==> src/rtl/mult_hilo_seq_if.sv <==
// EX-side request/stall, multiplier handshake and HI/LO access for mult_hilo_seq.
// The slave modport is the sequencer; the master is whoever drives EX and the multiplier.
interface mult_hilo_if #(
    parameter int W = 16
);
    logic             op_valid;
    logic             op_signed;
    logic [W-1:0]     op_a;
    logic [W-1:0]     op_b;
    logic             busy;
    logic             mul_start;
    logic [W-1:0]     mul_mult1;
    logic [W-1:0]     mul_mult2;
    logic             mul_done;
    logic [2*W-1:0]   mul_produto;
    logic             wr_hi;
    logic             wr_lo;
    logic [W-1:0]     wr_data;
    logic [W-1:0]     hi;
    logic [W-1:0]     lo;
    logic             err;

    modport master (
        output op_valid, op_signed, op_a, op_b, mul_done, mul_produto,
               wr_hi, wr_lo, wr_data,
        input  busy, mul_start, mul_mult1, mul_mult2, hi, lo, err
    );

    modport slave (
        input  op_valid, op_signed, op_a, op_b, mul_done, mul_produto,
               wr_hi, wr_lo, wr_data,
        output busy, mul_start, mul_mult1, mul_mult2, hi, lo, err
    );
endinterface

==> src/rtl/mult_hilo_seq.sv <==
// MULT/MULTU sequencer: feeds magnitudes to an unsigned shift-add multiplier,
// sign-corrects the product and owns the HI/LO pair (including MTHI/MTLO writes).
module mult_hilo_seq #(
    parameter int W       = 16,
    parameter int GUARD   = 2,
    parameter int TIMEOUT = 63
) (
    input  logic        clk,
    input  logic        rst,
    mult_hilo_if.slave  bus
);
    localparam int GW = (GUARD   < 1) ? 1 : $clog2(GUARD + 1);
    localparam int TW = (TIMEOUT < 1) ? 1 : $clog2(TIMEOUT + 1);
    localparam logic [GW-1:0] GUARD_L   = GW'(GUARD);
    localparam logic [TW-1:0] TIMEOUT_L = TW'(TIMEOUT);

    localparam logic [2:0] S_IDLE  = 3'd0;
    localparam logic [2:0] S_ISSUE = 3'd1;
    localparam logic [2:0] S_WAIT  = 3'd2;
    localparam logic [2:0] S_FIX   = 3'd3;
    localparam logic [2:0] S_WRITE = 3'd4;

    // -2^(W-1) negates to itself, which read back unsigned is the correct magnitude.
    function automatic logic [W-1:0] mag(input logic [W-1:0] x, input logic sgn);
        logic signed [W-1:0] xs;
        xs = x;
        if (sgn && xs < 0) return W'(-xs);
        return x;
    endfunction

    function automatic logic [2*W-1:0] sign_fix(input logic [2*W-1:0] p, input logic neg);
        return neg ? (~p + 1'b1) : p;
    endfunction

    logic [2:0]     state_q, state_d;
    logic [GW-1:0]  guard_q, guard_d;
    logic [TW-1:0]  tmo_q, tmo_d;
    logic           err_q, err_d;
    logic [W-1:0]   m1_q, m1_d;
    logic [W-1:0]   m2_q, m2_d;
    logic [W-1:0]   hi_q, hi_d;
    logic [W-1:0]   lo_q, lo_d;
    logic           neg_q, neg_d;
    logic [2*W-1:0] p_q, p_d;

    always_comb begin
        state_d = state_q;
        guard_d = guard_q;
        tmo_d   = tmo_q;
        err_d   = err_q;
        m1_d    = m1_q;
        m2_d    = m2_q;
        neg_d   = neg_q;
        p_d     = p_q;
        hi_d    = bus.wr_hi ? bus.wr_data : hi_q;
        lo_d    = bus.wr_lo ? bus.wr_data : lo_q;

        case (state_q)
            S_IDLE: begin
                if (bus.op_valid) begin
                    m1_d    = mag(bus.op_a, bus.op_signed);
                    m2_d    = mag(bus.op_b, bus.op_signed);
                    neg_d   = bus.op_signed & (bus.op_a[W-1] ^ bus.op_b[W-1]);
                    err_d   = 1'b0;
                    state_d = S_ISSUE;
                end
            end
            S_ISSUE: begin
                guard_d = GUARD_L;
                tmo_d   = '0;
                state_d = S_WAIT;
            end
            S_WAIT: begin
                // done may still be high from the previous op until the guard drains
                if (guard_q != '0) guard_d = guard_q - 1'b1;
                tmo_d = tmo_q + 1'b1;
                if (bus.mul_done && guard_q == '0) begin
                    p_d     = bus.mul_produto;
                    state_d = S_FIX;
                end else if (tmo_q == TIMEOUT_L) begin
                    err_d   = 1'b1;
                    state_d = S_IDLE;
                end
            end
            S_FIX: begin
                p_d     = sign_fix(p_q, neg_q);
                state_d = S_WRITE;
            end
            S_WRITE: begin
                hi_d    = p_q[2*W-1:W];
                lo_d    = p_q[W-1:0];
                state_d = S_IDLE;
            end
            default: state_d = S_IDLE;
        endcase
    end

    always_ff @(posedge clk or posedge rst) begin
        if (rst) begin
            state_q <= S_IDLE;
            guard_q <= '0;
            tmo_q   <= '0;
            err_q   <= 1'b0;
            m1_q    <= '0;
            m2_q    <= '0;
            hi_q    <= '0;
            lo_q    <= '0;
        end else begin
            state_q <= state_d;
            guard_q <= guard_d;
            tmo_q   <= tmo_d;
            err_q   <= err_d;
            m1_q    <= m1_d;
            m2_q    <= m2_d;
            hi_q    <= hi_d;
            lo_q    <= lo_d;
        end
    end

    // Product and sign are only consumed after being loaded within the same op.
    always_ff @(posedge clk) begin
        neg_q <= neg_d;
        p_q   <= p_d;
    end

    assign bus.busy      = (state_q != S_IDLE);
    assign bus.mul_start = (state_q == S_ISSUE);
    assign bus.mul_mult1 = m1_q;
    assign bus.mul_mult2 = m2_q;
    assign bus.hi        = hi_q;
    assign bus.lo        = lo_q;
    assign bus.err       = err_q;
endmodule

==> src/flat_wrapper.sv <==
// flat-port wrapper written by rule: the top's interface ports become plain ports
module mult_hilo_seq_flat 
#(
    parameter int W       = 16,
    parameter int GUARD   = 2,
    parameter int TIMEOUT = 63
)
  (clk, rst, bus_op_valid, bus_op_signed, bus_op_a, bus_op_b, bus_mul_done, bus_mul_produto, bus_wr_hi, bus_wr_lo, bus_wr_data, bus_busy, bus_mul_start, bus_mul_mult1, bus_mul_mult2, bus_hi, bus_lo, bus_err);
  mult_hilo_if #(.W(W)) bus_i ();
  input  logic clk;
  input  logic rst;
  input wire logic [$bits(bus_i.op_valid)-1:0] bus_op_valid;
  input wire logic [$bits(bus_i.op_signed)-1:0] bus_op_signed;
  input wire logic [$bits(bus_i.op_a)-1:0] bus_op_a;
  input wire logic [$bits(bus_i.op_b)-1:0] bus_op_b;
  input wire logic [$bits(bus_i.mul_done)-1:0] bus_mul_done;
  input wire logic [$bits(bus_i.mul_produto)-1:0] bus_mul_produto;
  input wire logic [$bits(bus_i.wr_hi)-1:0] bus_wr_hi;
  input wire logic [$bits(bus_i.wr_lo)-1:0] bus_wr_lo;
  input wire logic [$bits(bus_i.wr_data)-1:0] bus_wr_data;
  output wire logic [$bits(bus_i.busy)-1:0] bus_busy;
  output wire logic [$bits(bus_i.mul_start)-1:0] bus_mul_start;
  output wire logic [$bits(bus_i.mul_mult1)-1:0] bus_mul_mult1;
  output wire logic [$bits(bus_i.mul_mult2)-1:0] bus_mul_mult2;
  output wire logic [$bits(bus_i.hi)-1:0] bus_hi;
  output wire logic [$bits(bus_i.lo)-1:0] bus_lo;
  output wire logic [$bits(bus_i.err)-1:0] bus_err;
  assign bus_i.op_valid = bus_op_valid;
  assign bus_i.op_signed = bus_op_signed;
  assign bus_i.op_a = bus_op_a;
  assign bus_i.op_b = bus_op_b;
  assign bus_i.mul_done = bus_mul_done;
  assign bus_i.mul_produto = bus_mul_produto;
  assign bus_i.wr_hi = bus_wr_hi;
  assign bus_i.wr_lo = bus_wr_lo;
  assign bus_i.wr_data = bus_wr_data;
  assign bus_busy = bus_i.busy;
  assign bus_mul_start = bus_i.mul_start;
  assign bus_mul_mult1 = bus_i.mul_mult1;
  assign bus_mul_mult2 = bus_i.mul_mult2;
  assign bus_hi = bus_i.hi;
  assign bus_lo = bus_i.lo;
  assign bus_err = bus_i.err;
  mult_hilo_seq #(.W(W), .GUARD(GUARD), .TIMEOUT(TIMEOUT)) u_core (.clk(clk), .rst(rst), .bus(bus_i));
endmodule
==> config.mk <==
export PLATFORM = asap7
export DESIGN_NAME = mult_hilo_seq_flat
export DESIGN_NICKNAME = d
export VERILOG_FILES = /design/src/rtl/mult_hilo_seq_if.sv /design/src/rtl/mult_hilo_seq.sv /design/src/flat_wrapper.sv
export SDC_FILE = /design/constraint.sdc
export NUM_CORES = 1
export LEC_CHECK = 0
export BUFFER_PORTS_ARGS = -buffer_cell BUFx2_ASAP7_75t_R
export CAP_MARGIN = 30
export CORE_MARGIN = 2
export CORE_UTILIZATION = 60
export CORNER = TC
export CTS_CLUSTER_DIAMETER = 50
export DETAILED_ROUTE_END_ITERATION = 8
export PLACE_DENSITY = 0.87
export SYNTH_ARGS = -nofsm -noshare
export SYNTH_HDL_FRONTEND = slang
export SYNTH_SLANG_ARGS = --single-unit
export TNS_END_PERCENT = 30
==> constraint.sdc <==
# times in ps, capacitances in fF
create_clock -name clk -period 530 [get_ports clk]
set_input_delay 26.5 -clock clk [delete_from_list [all_inputs] [get_ports clk]]
set_output_delay 26.5 -clock clk [all_outputs]
set_load 5 [all_outputs]
# Yosys cells after proc, flatten, opt, wreduce, memory -nomap -nowiden

Cells that the tools add are included.

Input port bits: 87
Memories kept: 0
Memory bits (writable): 0
Bits in latches: 0
Word-level logic and storage cells: 77
Output and inout port bits: 67
Bits in read-only memories: 0
Flip-flop bits (word level): 109

Muxes and demuxes: 28
Multipliers: 0
Reductions and logical operators: 17
Magnitude comparators: 2
Divide/modulo/power cells: 0
Bitwise operators: 3
Shift operators: 0
Add/sub/neg operators: 5
Equality and inequality tests: 12

Operator list:

| kind                                                                          | number |
|---|---|
| 16-bit two-way mux                                                            | 8 |
| 32-bit two-way mux                                                            | 2 |
| 32-bit case mux with 2 select lines                                           | 1 |
| 32-bit by 1-bit adder with 32-bit output, second input constant               | 1 |
| 16-bit by 1-bit less-than comparator with 1-bit output, second input constant | 2 |
| 16-bit negation                                                               | 2 |
| 32-bit NOT                                                                    | 1 |
| 3-bit case mux with 4 select lines                                            | 1 |
| 6-bit case mux with 2 select lines                                            | 1 |
| 2-bit nonzero test                                                            | 6 |
| 1-bit two-way mux                                                             | 9 |
| 3-bit two-way mux                                                             | 3 |
| 2-bit by 1-bit != test with 1-bit output, second input constant               | 4 |
| 6-bit by 1-bit adder with 6-bit output, second input constant                 | 1 |
| 3-bit by 2-bit == test with 1-bit output, second input constant               | 2 |
| 6-bit == test, second input constant                                          | 1 |
| 2-bit AND reduction                                                           | 3 |
| 2-bit != test, second input constant                                          | 2 |
| 2-bit case mux with 2 select lines                                            | 1 |
| 4-bit AND reduction                                                           | 1 |
| 3-bit by 1-bit == test with 1-bit output, second input constant               | 1 |
| 3-bit == test, second input constant                                          | 1 |
| 1-bit logical AND                                                             | 3 |
| 3-bit zero test                                                               | 1 |
| other kinds (9)                                                               | 9 |

# Logic depth before layout (Yosys ltp)

Gate-level depths: netlist (run 1).

Word-level depth: 6
Gate-level depth with buffers: 8
Gate-level depth less buffers: 6

# Worst setup path after synthesis (run 1)

OpenSTA, ideal clock, no wires.

Path type: register -> register
Start: register u_core.state_q[2]
End: register u_core.p_q[11]
Clock period less this slack: 269.8 ps
Setup slack: 260.2 ps
Setup time: 21.6 ps
Path buffers: 2
Data required time: 508.4 ps
Data arrival time: 248.2 ps
Stages on the path, launching flop included: 8
Path through: DFFASRHQNx1 -> INVx1 -> OR3x1 -> OA21x2 -> BUFx3 -> BUFx2 -> AO21x1 -> AOI22x1

Word-level cells in the longest chain between the ends: 3
Elaborated cells between the ends (all ways): 7
Classes of those cells: eq/ne (4); mux (1); reduce/logical (2)

RTL lines:

| item                                                                                                   | line                 | source |
|---|---|---|
| start, declared                                                                                        | mult_hilo_seq.sv:35  | `logic [2:0] state_q, state_d;` |
| start signal, assigned                                                                                 | mult_hilo_seq.sv:109 | `state_q <= state_d;` |
| 3-bit by 2-bit == test with 1-bit output                                                               | mult_hilo_seq.sv:58  | `case (state_q)` |
| 2-bit by 1-bit != test with 1-bit output (no source line) / 2-bit nonzero test (equally long branches) | n/a                  |  |
| 3-bit AND reduction (no source line)                                                                   | n/a                  |  |
| end signal, assigned                                                                                   | mult_hilo_seq.sv:123 | `p_q <= p_d;` |
| end, declared                                                                                          | mult_hilo_seq.sv:44  | `logic [2*W-1:0] p_q, p_d;` |

Several ways; a longest one is shown, not always the timed one.
A chain may end at the register's enable or synchronous reset.

# Final worst setup path (run 1)

Start: register u_core.state_q[2]
End: register u_core.p_q[24]

Same word-level chain as after synthesis.

==> impl_metrics.ini, run 1 <==
[placement]
gp_congestion = 0.5778
hpwl_mm = 1.735
placed_area_um2 = 111.1
dp_cells = 1006
portBuffers = 153
dp_slack_ps = 143.3

[worst_setup_path]
critical_path_buf_inv_count = 3
required_ps = 586
slowest_stage = DFFASRHQNx1
crit_path_end_kind = flip-flop
critPathKind = reg -> reg
critPathTopFamily = simple AND/OR/NAND/NOR gates
startpoint_type = flip-flop
path_max_fanout = 55
crit_path_cell_trace = INVx1, OR3x1, INVx2, BUFx3, AND3x1, AO221x1, OA21x2
slowest_delay_ps = 79
arrival_ps = 451

[power]
powerDensity_nw_per_um2 = 10780
p_int_uw = 721.4
vdd_drop_max_v = 0.003505
power_frac_comb_pct = 50.0
p_seq_share_pct = 39.5
power_frac_clock_pct = 10.4
p_leak_uw = 0.08400
switching_share_pct = 43.85
p_switching_uw = 563.5

[detailed_routing]
drt_iter0_drc = 210
route.m4.wl_um = 337
avgViaCountPerCell = 7.459
drc = 0
drtPass1Iterations = 4
finalWirelength_mm = 2.386
wl_per_cell_um = 2.153
m2Wirelength_um = 809
final_antenna_net_count = 0
dr_total_vias = 8265
dr_wl_m3_mm = 1.134

[die]
die_y_um = 16.79
die_area_um2 = 282.0
floorplan.rows = 46
ios = 154
fp.coreArea_um2 = 157.6
initial_utilization_pct = 62.32
floorplan.die.width_um = 16.79

[timing]
whs_ps = 3.614
finalHoldViolations = 0
setup_viol = 0
finalWorstPathRequiredPeriod_ps = 395.1
post-route-period-util_pct = 74.55
slew_viol_final = 0
relSlewSlack_pct = 40.10
fin_setup_tns_ps = 0
setup_slack_ps = 134.9
tightest_slew_ps = 191.7
skew_ps = 4.792
rsz0062_at_grt = false
timing.fmax_ghz = 2.531

[synth]
synth_cell_type_count = 37
synth_warnings = 1
synth_area_per_cell_um2 = 0.1329
synth_comb_area_leader = compound AO/OA/AOI/OAI gates
synth_seq_cells = 109
yosysSeqAreaShare_pct = 39.13
synth-simple-area-share_pct = 19.42
synth_xor_area_share_pct = 3.429
syn_area_um2 = 98.23
synth_fa_ha_area_share_pct = 0
postSynthCellCount = 739
synth_compound_area_share_pct = 29.00

[run_status]
status = finished clean

[grt]
grt_max_degree = 56
gr-usage-all-layers_pct = 9.950
grt_pass1_vias = 7407
grt_overflow = 0
grt_pass1_wl_mm = 3.699

[clocking]
clockBufferDepth = 2
post-cts-setup-buffer-count = 0
clkTransAtPathRegs_ps = 31
cts.sinks = 109
ctsHtreeMaxLevel = 3
cts_tree = built
clk_latency_ps = 68
cts-root-buf = BUFx4
numCtsBuffers = 9

[cells_and_area]
fin_nets = 1098
drive_above_1_share_pct = 40.65
num_antenna_cells = 0
area_growth_pct = 21.32
fin_cells = 1108
post-route-cell-area_um2 = 119.2

[job]
cap_violations = 0

[worst_hold_path]
hold_class = in -> reg
-- worst register-to-register path, stage by stage, from the launching register on --
cell	delay (ps)
DFFASRHQNx1	79
INVx1	19
OR3x1	77
INVx2	25
BUFx3	71
AND3x1	67
AO221x1	25
OA21x2	21
-- cells by family after synthesis --
logic type / after synthesis
AO/OA/AOI/OAI: 255
AND/OR/NAND/NOR: 201
buffers and inverters: 152
flip-flops: 109
XOR/XNOR: 21
other: 1
-- placed cells by master (no fill, tap or decap), drive strengths merged, types with 25 or more instances in the layout --
cell / n
OR3: 31
AO21: 60
OA211: 33
DFFASRHQN: 76
BUF: 257
AOI21: 49
INV: 97
TIEHI: 76
AND3: 41
DFFHQN: 33
AND4: 25
NAND2: 44
OA21: 57
-- flip-flops by register name, summed over array words and instances, names as in the netlist --
register / cells
u_core.bus.err: 1
u_core.bus.mul_mult2: 16
u_core.state_q: 3
u_core.guard_q: 2
u_core.p_q: 32
u_core.neg_q: 1
u_core.tmo_q: 6
u_core.bus.mul_mult1: 16
u_core.bus.hi: 16
u_core.bus.lo: 16
-- synth_stat cells --
master       instances  area share, %
AND2x2              15            1.3
AND3x1              41            3.7
AND4x1              24            2.5
AND4x2               1           0.12
AND5x1              10            1.2
AND5x2               2           0.59
AO21x1              60            5.3
AO221x1              1           0.15
AO22x1               1           0.13
AO22x2               1           0.15
AO32x1               1           0.12
AOI211x1            10            1.8
AOI21x1             49            5.8
AOI22x1             14            2.1
BUFx2               44            3.3
BUFx3               10           0.89
BUFx4f               2           0.24
BUFx6f               3           0.45
DFFASRHQNx1         76             29
DFFHQNx1            33            9.8
INVx1               93            4.1
NAND2x1             44            3.9
NAND3x1              2           0.33
NOR2x1               2           0.18
NOR3x1               1           0.16
OA211x2             33            3.9
OA21x2              57            5.9
OA22x2               2           0.30
OAI21x1             19            2.3
OAI22x1              7            1.0
OR2x2               18            1.6
OR3x1               31            2.8
OR4x1                7           0.73
OR5x1                3           0.36
TIEHIx1              1          0.045
XNOR2x2              4           0.65
XOR2x2              17            2.8
-- layer usage --
layer	GRT usage, %	share of wire, %
M4	4.370	14
M7	0	0
M5	3.147	4.4
M3	19.48	48
M2	21.64	34
M6	0	0
-- final cells by class --
class | instances | area [um2]
clock inverter | 4 | 0.3499
timing repair buffer | 245 | 17.95
multi-input combinational | 477 | 50.93
tie | 76 | 3.324
clock buffer | 12 | 1.400
tap | 92 | 2.683
sequential | 109 | 38.43
fill | 759 | 38.45
inverter | 93 | 4.097
-- power groups by stage --
| stage | Sequential (uW) | Combinational [uW] | Clock, uW |
|---|---|---|---|
| finish | 508 | 643 | 134 |
| global route | 513 | 672 | 142 |
| floorplan | 465 | 564 | 0 |
| CTS | 504 | 641 | 135 |
| detailed placement | 513 | 630 | 0 |
| global placement | 510 | 624 | 0 |
-- through the flow --
| step | power, uW | util, % |
|---|---|---|
| after floorplan | 1029 | - |
| after global placement | 1134 | 70.52 |
| after detailed placement | 1143 | 70.52 |
| after CTS | 1280 | 75.19 |
| after global routing | 1328 | 75.61 |
| final | 1285 | 75.61 |
-- final timing paths --
kind	start	cells past startpoint	end	slack [ps]
max reg2reg	u_core.state_q[2]$_DFFE_PP0P_	7	u_core.p_q[24]$_DFFE_PP_	135
min	bus_op_a[13]	3	u_core.bus.mul_mult1[13]$_DFFE_PP0P_	4
max in group asynchronous	rst	4	u_core.bus.hi[13]$_DFFE_PP0P_	395
max	u_core.state_q[2]$_DFFE_PP0P_	7	u_core.p_q[24]$_DFFE_PP_	135
min reg2reg	u_core.bus.err$_DFFE_PP0P_	1	u_core.bus.err$_DFFE_PP0P_	55
min in group asynchronous	rst	3	u_core.bus.mul_mult2[11]$_DFFE_PP0P_	6
-- timing repair --
item,CTS,global route
endpoints found under the hold margin,104,11
hold buffers,77,9
resized for setup,0,0
No activity file was read; power rests on OpenSTA's default activity.
==> inputs of run 2 (changes only) <==
--- a/config.mk
+++ b/config.mk
@@ -8,11 +8,11 @@
 export BUFFER_PORTS_ARGS = -buffer_cell BUFx2_ASAP7_75t_R
 export CAP_MARGIN = 30
 export CORE_MARGIN = 2
-export CORE_UTILIZATION = 60
+export CORE_UTILIZATION = 51
 export CORNER = TC
 export CTS_CLUSTER_DIAMETER = 50
 export DETAILED_ROUTE_END_ITERATION = 8
-export PLACE_DENSITY = 0.87
+export PLACE_DENSITY = 0.79
 export SYNTH_ARGS = -nofsm -noshare
 export SYNTH_HDL_FRONTEND = slang
 export SYNTH_SLANG_ARGS = --single-unit
==> constraint.sdc (replaced) <==
# times in ps, capacitances in fF
create_clock -name clk -period 320 [get_ports clk]
set_input_delay 16 -clock clk [delete_from_list [all_inputs] [get_ports clk]]
set_output_delay 16 -clock clk [all_outputs]
set_load 5 [all_outputs]
==> run 2 against run 1 <==
  * Final area grew 5.7%
  * Register-to-register slack worse by 110 ps
  * Flip-flop and latch count unchanged
  * Clock skew up 0.74 ps
  * Worst hold slack lost 1.9 ps
  * Total power increased by 75%
  * Maximum frequency increased by 32%
  * Worst setup slack lost 110 ps
  * Global-route usage fell by 0.84 points
  * Final cell count rose by 7.3%
  * Utilization fell by 8.1 points
  * First-iteration DRC count rose by 47%
  * Critical path type unchanged
  * Critical endpoint unchanged
==> impl_metrics.ini, run 2 (synthesized netlist as in run 1, its figures left out) <==
[detailed_routing]
topRoutingLayerUsed = M5
drtPass1Iterations = 4
avgViaCountPerCell = 7.049
wl_per_cell_um = 2.067
m2Wirelength_um = 883
dr_wl_m3_mm = 1.144
route.m4.wl_um = 339
drt_iter0_drc = 308
final_antenna_net_count = 0
drc = 0
dr_total_vias = 8381
finalWirelength_mm = 2.458

[power]
powerDensity_nw_per_um2 = 17820
switching_share_pct = 42.47
power_frac_comb_pct = 51.9
power_frac_clock_pct = 12.0
p_leak_uw = 0.09257
p_seq_share_pct = 36.1
p_switching_uw = 952.8
vdd_drop_max_v = 0.005432
p_int_uw = 1290

[timing]
tightest_slew_ps = 138.8
relSlewSlack_pct = 56.61
setup_slack_ps = 21.76
skew_ps = 5.536
fin_setup_tns_ps = 0
finalHoldViolations = 0
post-route-period-util_pct = 93.20
whs_ps = 1.727
rsz0062_at_grt = false
setup_viol = 0
slew_viol_final = 0
finalWorstPathRequiredPeriod_ps = 298.2
timing.fmax_ghz = 3.353

[die]
die_y_um = 17.88
die_area_um2 = 319.6
fp.coreArea_um2 = 186.6
ios = 154
floorplan.die.width_um = 17.88
floorplan.rows = 50
initial_utilization_pct = 52.63

[worst_setup_path]
required_ps = 378
startpoint_type = flip-flop
cp-startpoint = u_core.state_q[2]$_DFFE_PP0P_
rrSetupSlack_ps = 22
rr_endpoint = u_core.p_q[24]$_DFFE_PP_
path_max_fanout = 40
critPathKind = reg -> reg
crit_path_end_kind = flip-flop
cp-endpoint = u_core.p_q[24]$_DFFE_PP_
reg2regPathDepth = 7
arrival_ps = 356
r2r_start = u_core.state_q[2]$_DFFE_PP0P_

[cells_and_area]
num_antenna_cells = 0
post-route-cell-area_um2 = 125.9
layout_commonest_cell = BUFx2
top_register = u_core.p_q
multiInputGateArea_um2 = 50.93
fin_cells = 1189
fill_cells = 936
area_growth_pct = 28.17
ff_latch_area_um2 = 38.43
drive_above_1_share_pct = 44.63
fin_nets = 1171
largest_register_ff_count = 32
mostFrequentLayoutCells = BUFx2 (289), INVx1 (91), DFFASRHQNx1 (76), TIEHIx1 (76), AO21x1 (60)

[clocking]
ctsHtreeMaxLevel = 3
cts_tree = built
cts.sinks = 109
clk_latency_ps = 70
clkTransAtPathRegs_ps = 32
post-cts-setup-buffer-count = 0
cts-root-buf = BUFx4
numCtsBuffers = 9
clockBufferDepth = 2

[placement]
placed_area_um2 = 113.7
gp_congestion = 0.5882
dp_slack_ps = 30.55
dp_cells = 1037
portBuffers = 153
hpwl_mm = 1.796

[job]
cap_violations = 0

[worst_hold_path]
hold_class = in -> reg

[grt]
grt_pass1_vias = 7661
grt_max_degree = 77
gr-usage-all-layers_pct = 9.109
grt_overflow = 0
grt_pass1_wl_mm = 3.890

[run_status]
status = finished clean
-- run 2: changes by cell type in the layout (fill, tap and decap cells not counted) --
cell    before  now
BUFx10       2    0
BUFx2      240  289
BUFx24       0    2
BUFx3        6   24
BUFx4f       0    1
BUFx6f       0    5
INVx3        2    0
INVx5        0    3
INVx6        1    0
-- run 2: worst min-delay path by stage --
stage / from / endpoint / slack, ps / cells after the start
2_1_floorplan: bus_op_b[13] / u_core.bus.mul_mult2[13]$_DFFE_PP0P_ / 24 / 2
3_3_place_gp: bus_mul_produto[2] / u_core.p_q[2]$_DFFE_PP_ / 43 / 3
3_5_place_dp: bus_mul_produto[2] / u_core.p_q[2]$_DFFE_PP_ / 43 / 3
4_1_cts: bus_op_a[0] / u_core.bus.mul_mult1[0]$_DFFE_PP0P_ / 0.2 / 4
5_1_grt: bus_mul_produto[3] / u_core.p_q[3]$_DFFE_PP_ / 0.2 / 4
6_report: bus_mul_produto[3] / u_core.p_q[3]$_DFFE_PP_ / 2 / 4
-- run 2: layout make-up --
class | instances | share of cell area (%)
tap | 100 | 2.316
clock inverter | 4 | 0.3127
multi-input combinational | 477 | 40.45
clock buffer | 12 | 1.517
sequential | 109 | 30.53
tie | 76 | 2.640
inverter | 93 | 3.254
timing repair buffer | 318 | 18.98
-- run 2: through the flow --
stage | total power, uW | utilization (%)
3_3_place_gp | 1934 | 60.91
6_report | 2243 | 67.46
5_1_grt | 2321 | 67.46
3_5_place_dp | 1944 | 60.91
4_1_cts | 2241 | 67.03
2_1_floorplan | 1704 | -
-- run 2: power groups by stage --
| stage | clock (uW) | sequential (uW) | combinational [uW] |
|---|---|---|---|
| floorplan | 0 | 771 | 934 |
| finish | 270 | 809 | 1160 |
| global route | 284 | 820 | 1220 |
| CTS | 272 | 806 | 1160 |
| global placement | 0 | 819 | 1120 |
| detailed placement | 0 | 821 | 1120 |
-- run 2: worst max-delay path: stages (launching register included) --
cell and delay [ps]:
DFFASRHQNx1 80, INVx1 19, OR3x1 41, INVx2 17
BUFx6f 31, AND3x1 36, AO221x1 24, OA21x2 21
-- run 2: what timing repair did --
item | in CTS | in global routing
setup endpoints to repair | 0 | 0
hold endpoints to repair | 171 | 11
resized for setup | 0 | 0
hold buffers | 125 | 11
-- run 2: metal layers --
layer	track usage [%]	up-vias
M1	-	3192
M2	21.27	4450
M3	17.34	649
M4	3.426	90
M5	2.538	0
M6	0	0
M7	0	-
==> inputs of run 3 (changes only) <==
--- a/config.mk
+++ b/config.mk
@@ -8,11 +8,11 @@
 export BUFFER_PORTS_ARGS = -buffer_cell BUFx2_ASAP7_75t_R
 export CAP_MARGIN = 30
 export CORE_MARGIN = 2
-export CORE_UTILIZATION = 51
+export CORE_UTILIZATION = 40
 export CORNER = TC
 export CTS_CLUSTER_DIAMETER = 50
 export DETAILED_ROUTE_END_ITERATION = 8
-export PLACE_DENSITY = 0.79
+export PLACE_DENSITY_LB_ADDON = 0.15
 export SYNTH_ARGS = -nofsm -noshare
 export SYNTH_HDL_FRONTEND = slang
 export SYNTH_SLANG_ARGS = --single-unit
==> run 3 against run 2 <==
  * Via count fell by 0.68%
  * Clock power is 17% lower
  * Utilization is 14 points lower
  * Worst setup slack got worse by 2.5 ps
  * Combinational power is essentially flat
  * Critical path type is now reg -> out
  * Critical endpoint is now bus_busy
  * Largest cell class unchanged
==> impl_metrics.ini, run 3 (synthesized netlist as in run 1, its figures left out) <==
[cells_and_area]
mostFrequentLayoutCells = BUFx2 (312), INVx1 (91), DFFASRHQNx1 (76), TIEHIx1 (76), AO21x1 (60)
post-route-cell-area_um2 = 128.1
drive_above_1_share_pct = 45.97
num_antenna_cells = 0
largest_register_ff_count = 32
layout_commonest_cell = BUFx2
fin_nets = 1198
top_register = u_core.p_q
area_growth_pct = 30.44

[timing]
post-route-period-util_pct = 93.97
finalWorstPathRequiredPeriod_ps = 300.7
rsz0062_at_grt = false
fin_setup_tns_ps = 0
timing.fmax_ghz = 3.326
slew_viol_final = 0
relSlewSlack_pct = 55.57
skew_ps = 5.608
tightest_slew_ps = 142.2
whs_ps = 2.738
finalHoldViolations = 0
setup_viol = 0

[die]
die_area_um2 = 386.9
fp.coreArea_um2 = 240.2
floorplan.die.width_um = 19.67
ios = 154
floorplan.rows = 57
die_y_um = 19.67
initial_utilization_pct = 40.90

[worst_setup_path]
rrSetupSlack_ps = 20
rr_endpoint = u_core.p_q[29]$_DFFE_PP_
critPathKind = reg -> out
path_max_fanout = 19
startpoint_type = flip-flop
cp-endpoint = bus_busy
reg2regPathDepth = 6
crit_path_end_kind = output port
arrival_ps = 285
cp-startpoint = u_core.state_q[1]$_DFFE_PP0P_
required_ps = 304
r2r_start = u_core.p_q[1]$_DFFE_PP_

[power]
p_leak_uw = 0.09359
powerDensity_nw_per_um2 = 17220
finalPower_uw = 2206
vdd_drop_max_v = 0.004953

[detailed_routing]
finalWirelength_mm = 2.561
dr_total_vias = 8324
avgViaCountPerCell = 6.767
dr_wl_m3_mm = 1.184
wl_per_cell_um = 2.082
drc = 0
final_antenna_net_count = 0
route.m4.wl_um = 278
drtPass1Iterations = 3
m2Wirelength_mm = 1.012
drt_iter0_drc = 228

[clocking]
post-cts-setup-buffer-count = 0
ctsHtreeMaxLevel = 3
clockBufferDepth = 2
clkTransAtPathRegs_ps = 36
cts.sinks = 109
ctsResizeCount = 0
cts-root-buf = BUFx4
ctsHoldBuffers = 146
cts_tree = built
numCtsBuffers = 9
clk_latency_ps = 70

[grt]
grt_pass1_vias = 7873
grt_pass1_wl_mm = 4.035
gr-usage-all-layers_pct = 7.892
grt_overflow = 0
grt_max_degree = 36

[placement]
hpwl_mm = 1.898
placed_area_um2 = 114.4
portBuffers = 153
gp_congestion = 0.5492

[run_status]
status = finished clean

[job]
cap_violations = 0

[worst_hold_path]
hold_class = in -> reg
min-delay-start = bus_wr_data[12]
[run 3: power by group]
| part | switching, uW | internal (uW) | total [uW] | leakage [uW] |
|---|---|---|---|---|
| clock | 156 | 67.6 | 223 | 0.00212 |
| sequential | 153 | 650 | 802 | 0.0209 |
| combinational | 656 | 524 | 1180 | 0.0706 |
[run 3: worst min path at each step]
| stage | depth (start not counted) | endpoint |
|---|---|---|
| 2_1_floorplan | 2 | u_core.bus.mul_mult2[13]$_DFFE_PP0P_ |
| 4_1_cts | 5 | u_core.bus.lo[13]$_DFFE_PP0P_ |
| 3_5_place_dp | 2 | u_core.guard_q[0]$_DFFE_PP0P_ |
| 3_3_place_gp | 2 | u_core.guard_q[0]$_DFFE_PP0P_ |
| 5_1_grt | 5 | u_core.bus.lo[0]$_DFFE_PP0P_ |
| 6_report | 5 | u_core.bus.hi[12]$_DFFE_PP0P_ |
[run 3: critical path, stage by stage, from the launching register on]
cell         delay [ps]
DFFASRHQNx1          89
AND3x1               40
BUFx3                39
INVx1                13
BUFx2                29
[run 3: area by class of cell]
type,instances,area (um2)
inverters,93,4.097
repair buffers,345,25.92
well taps,114,3.324
clock inverters,7,1.181
tie cells,76,3.324
fillers,1360,112.0
clock buffers,9,0.9185
flip-flops and latches,109,38.43
multi-input cells,477,50.93
[run 3: stage by stage]
step	std cells	util (%)	worst slack, ps
global route	1230	53.35	5.556
global placement	1055	47.65	28.86
CTS	1217	52.95	16.77
floorplan	814	-	50.16
finish	1230	53.35	19.30
detailed placement	1055	47.65	24.17
[run 3: metal layers]
metal | vias up | global-route usage (%) | share of wire, %
M7 | - | 0 | 0
M6 | 0 | 0 | 0
M5 | 2 | 1.812 | 3.3
M4 | 81 | 3.529 | 11
M3 | 437 | 15.13 | 46
M2 | 4558 | 18.11 | 40
M1 | 3246 | - | -
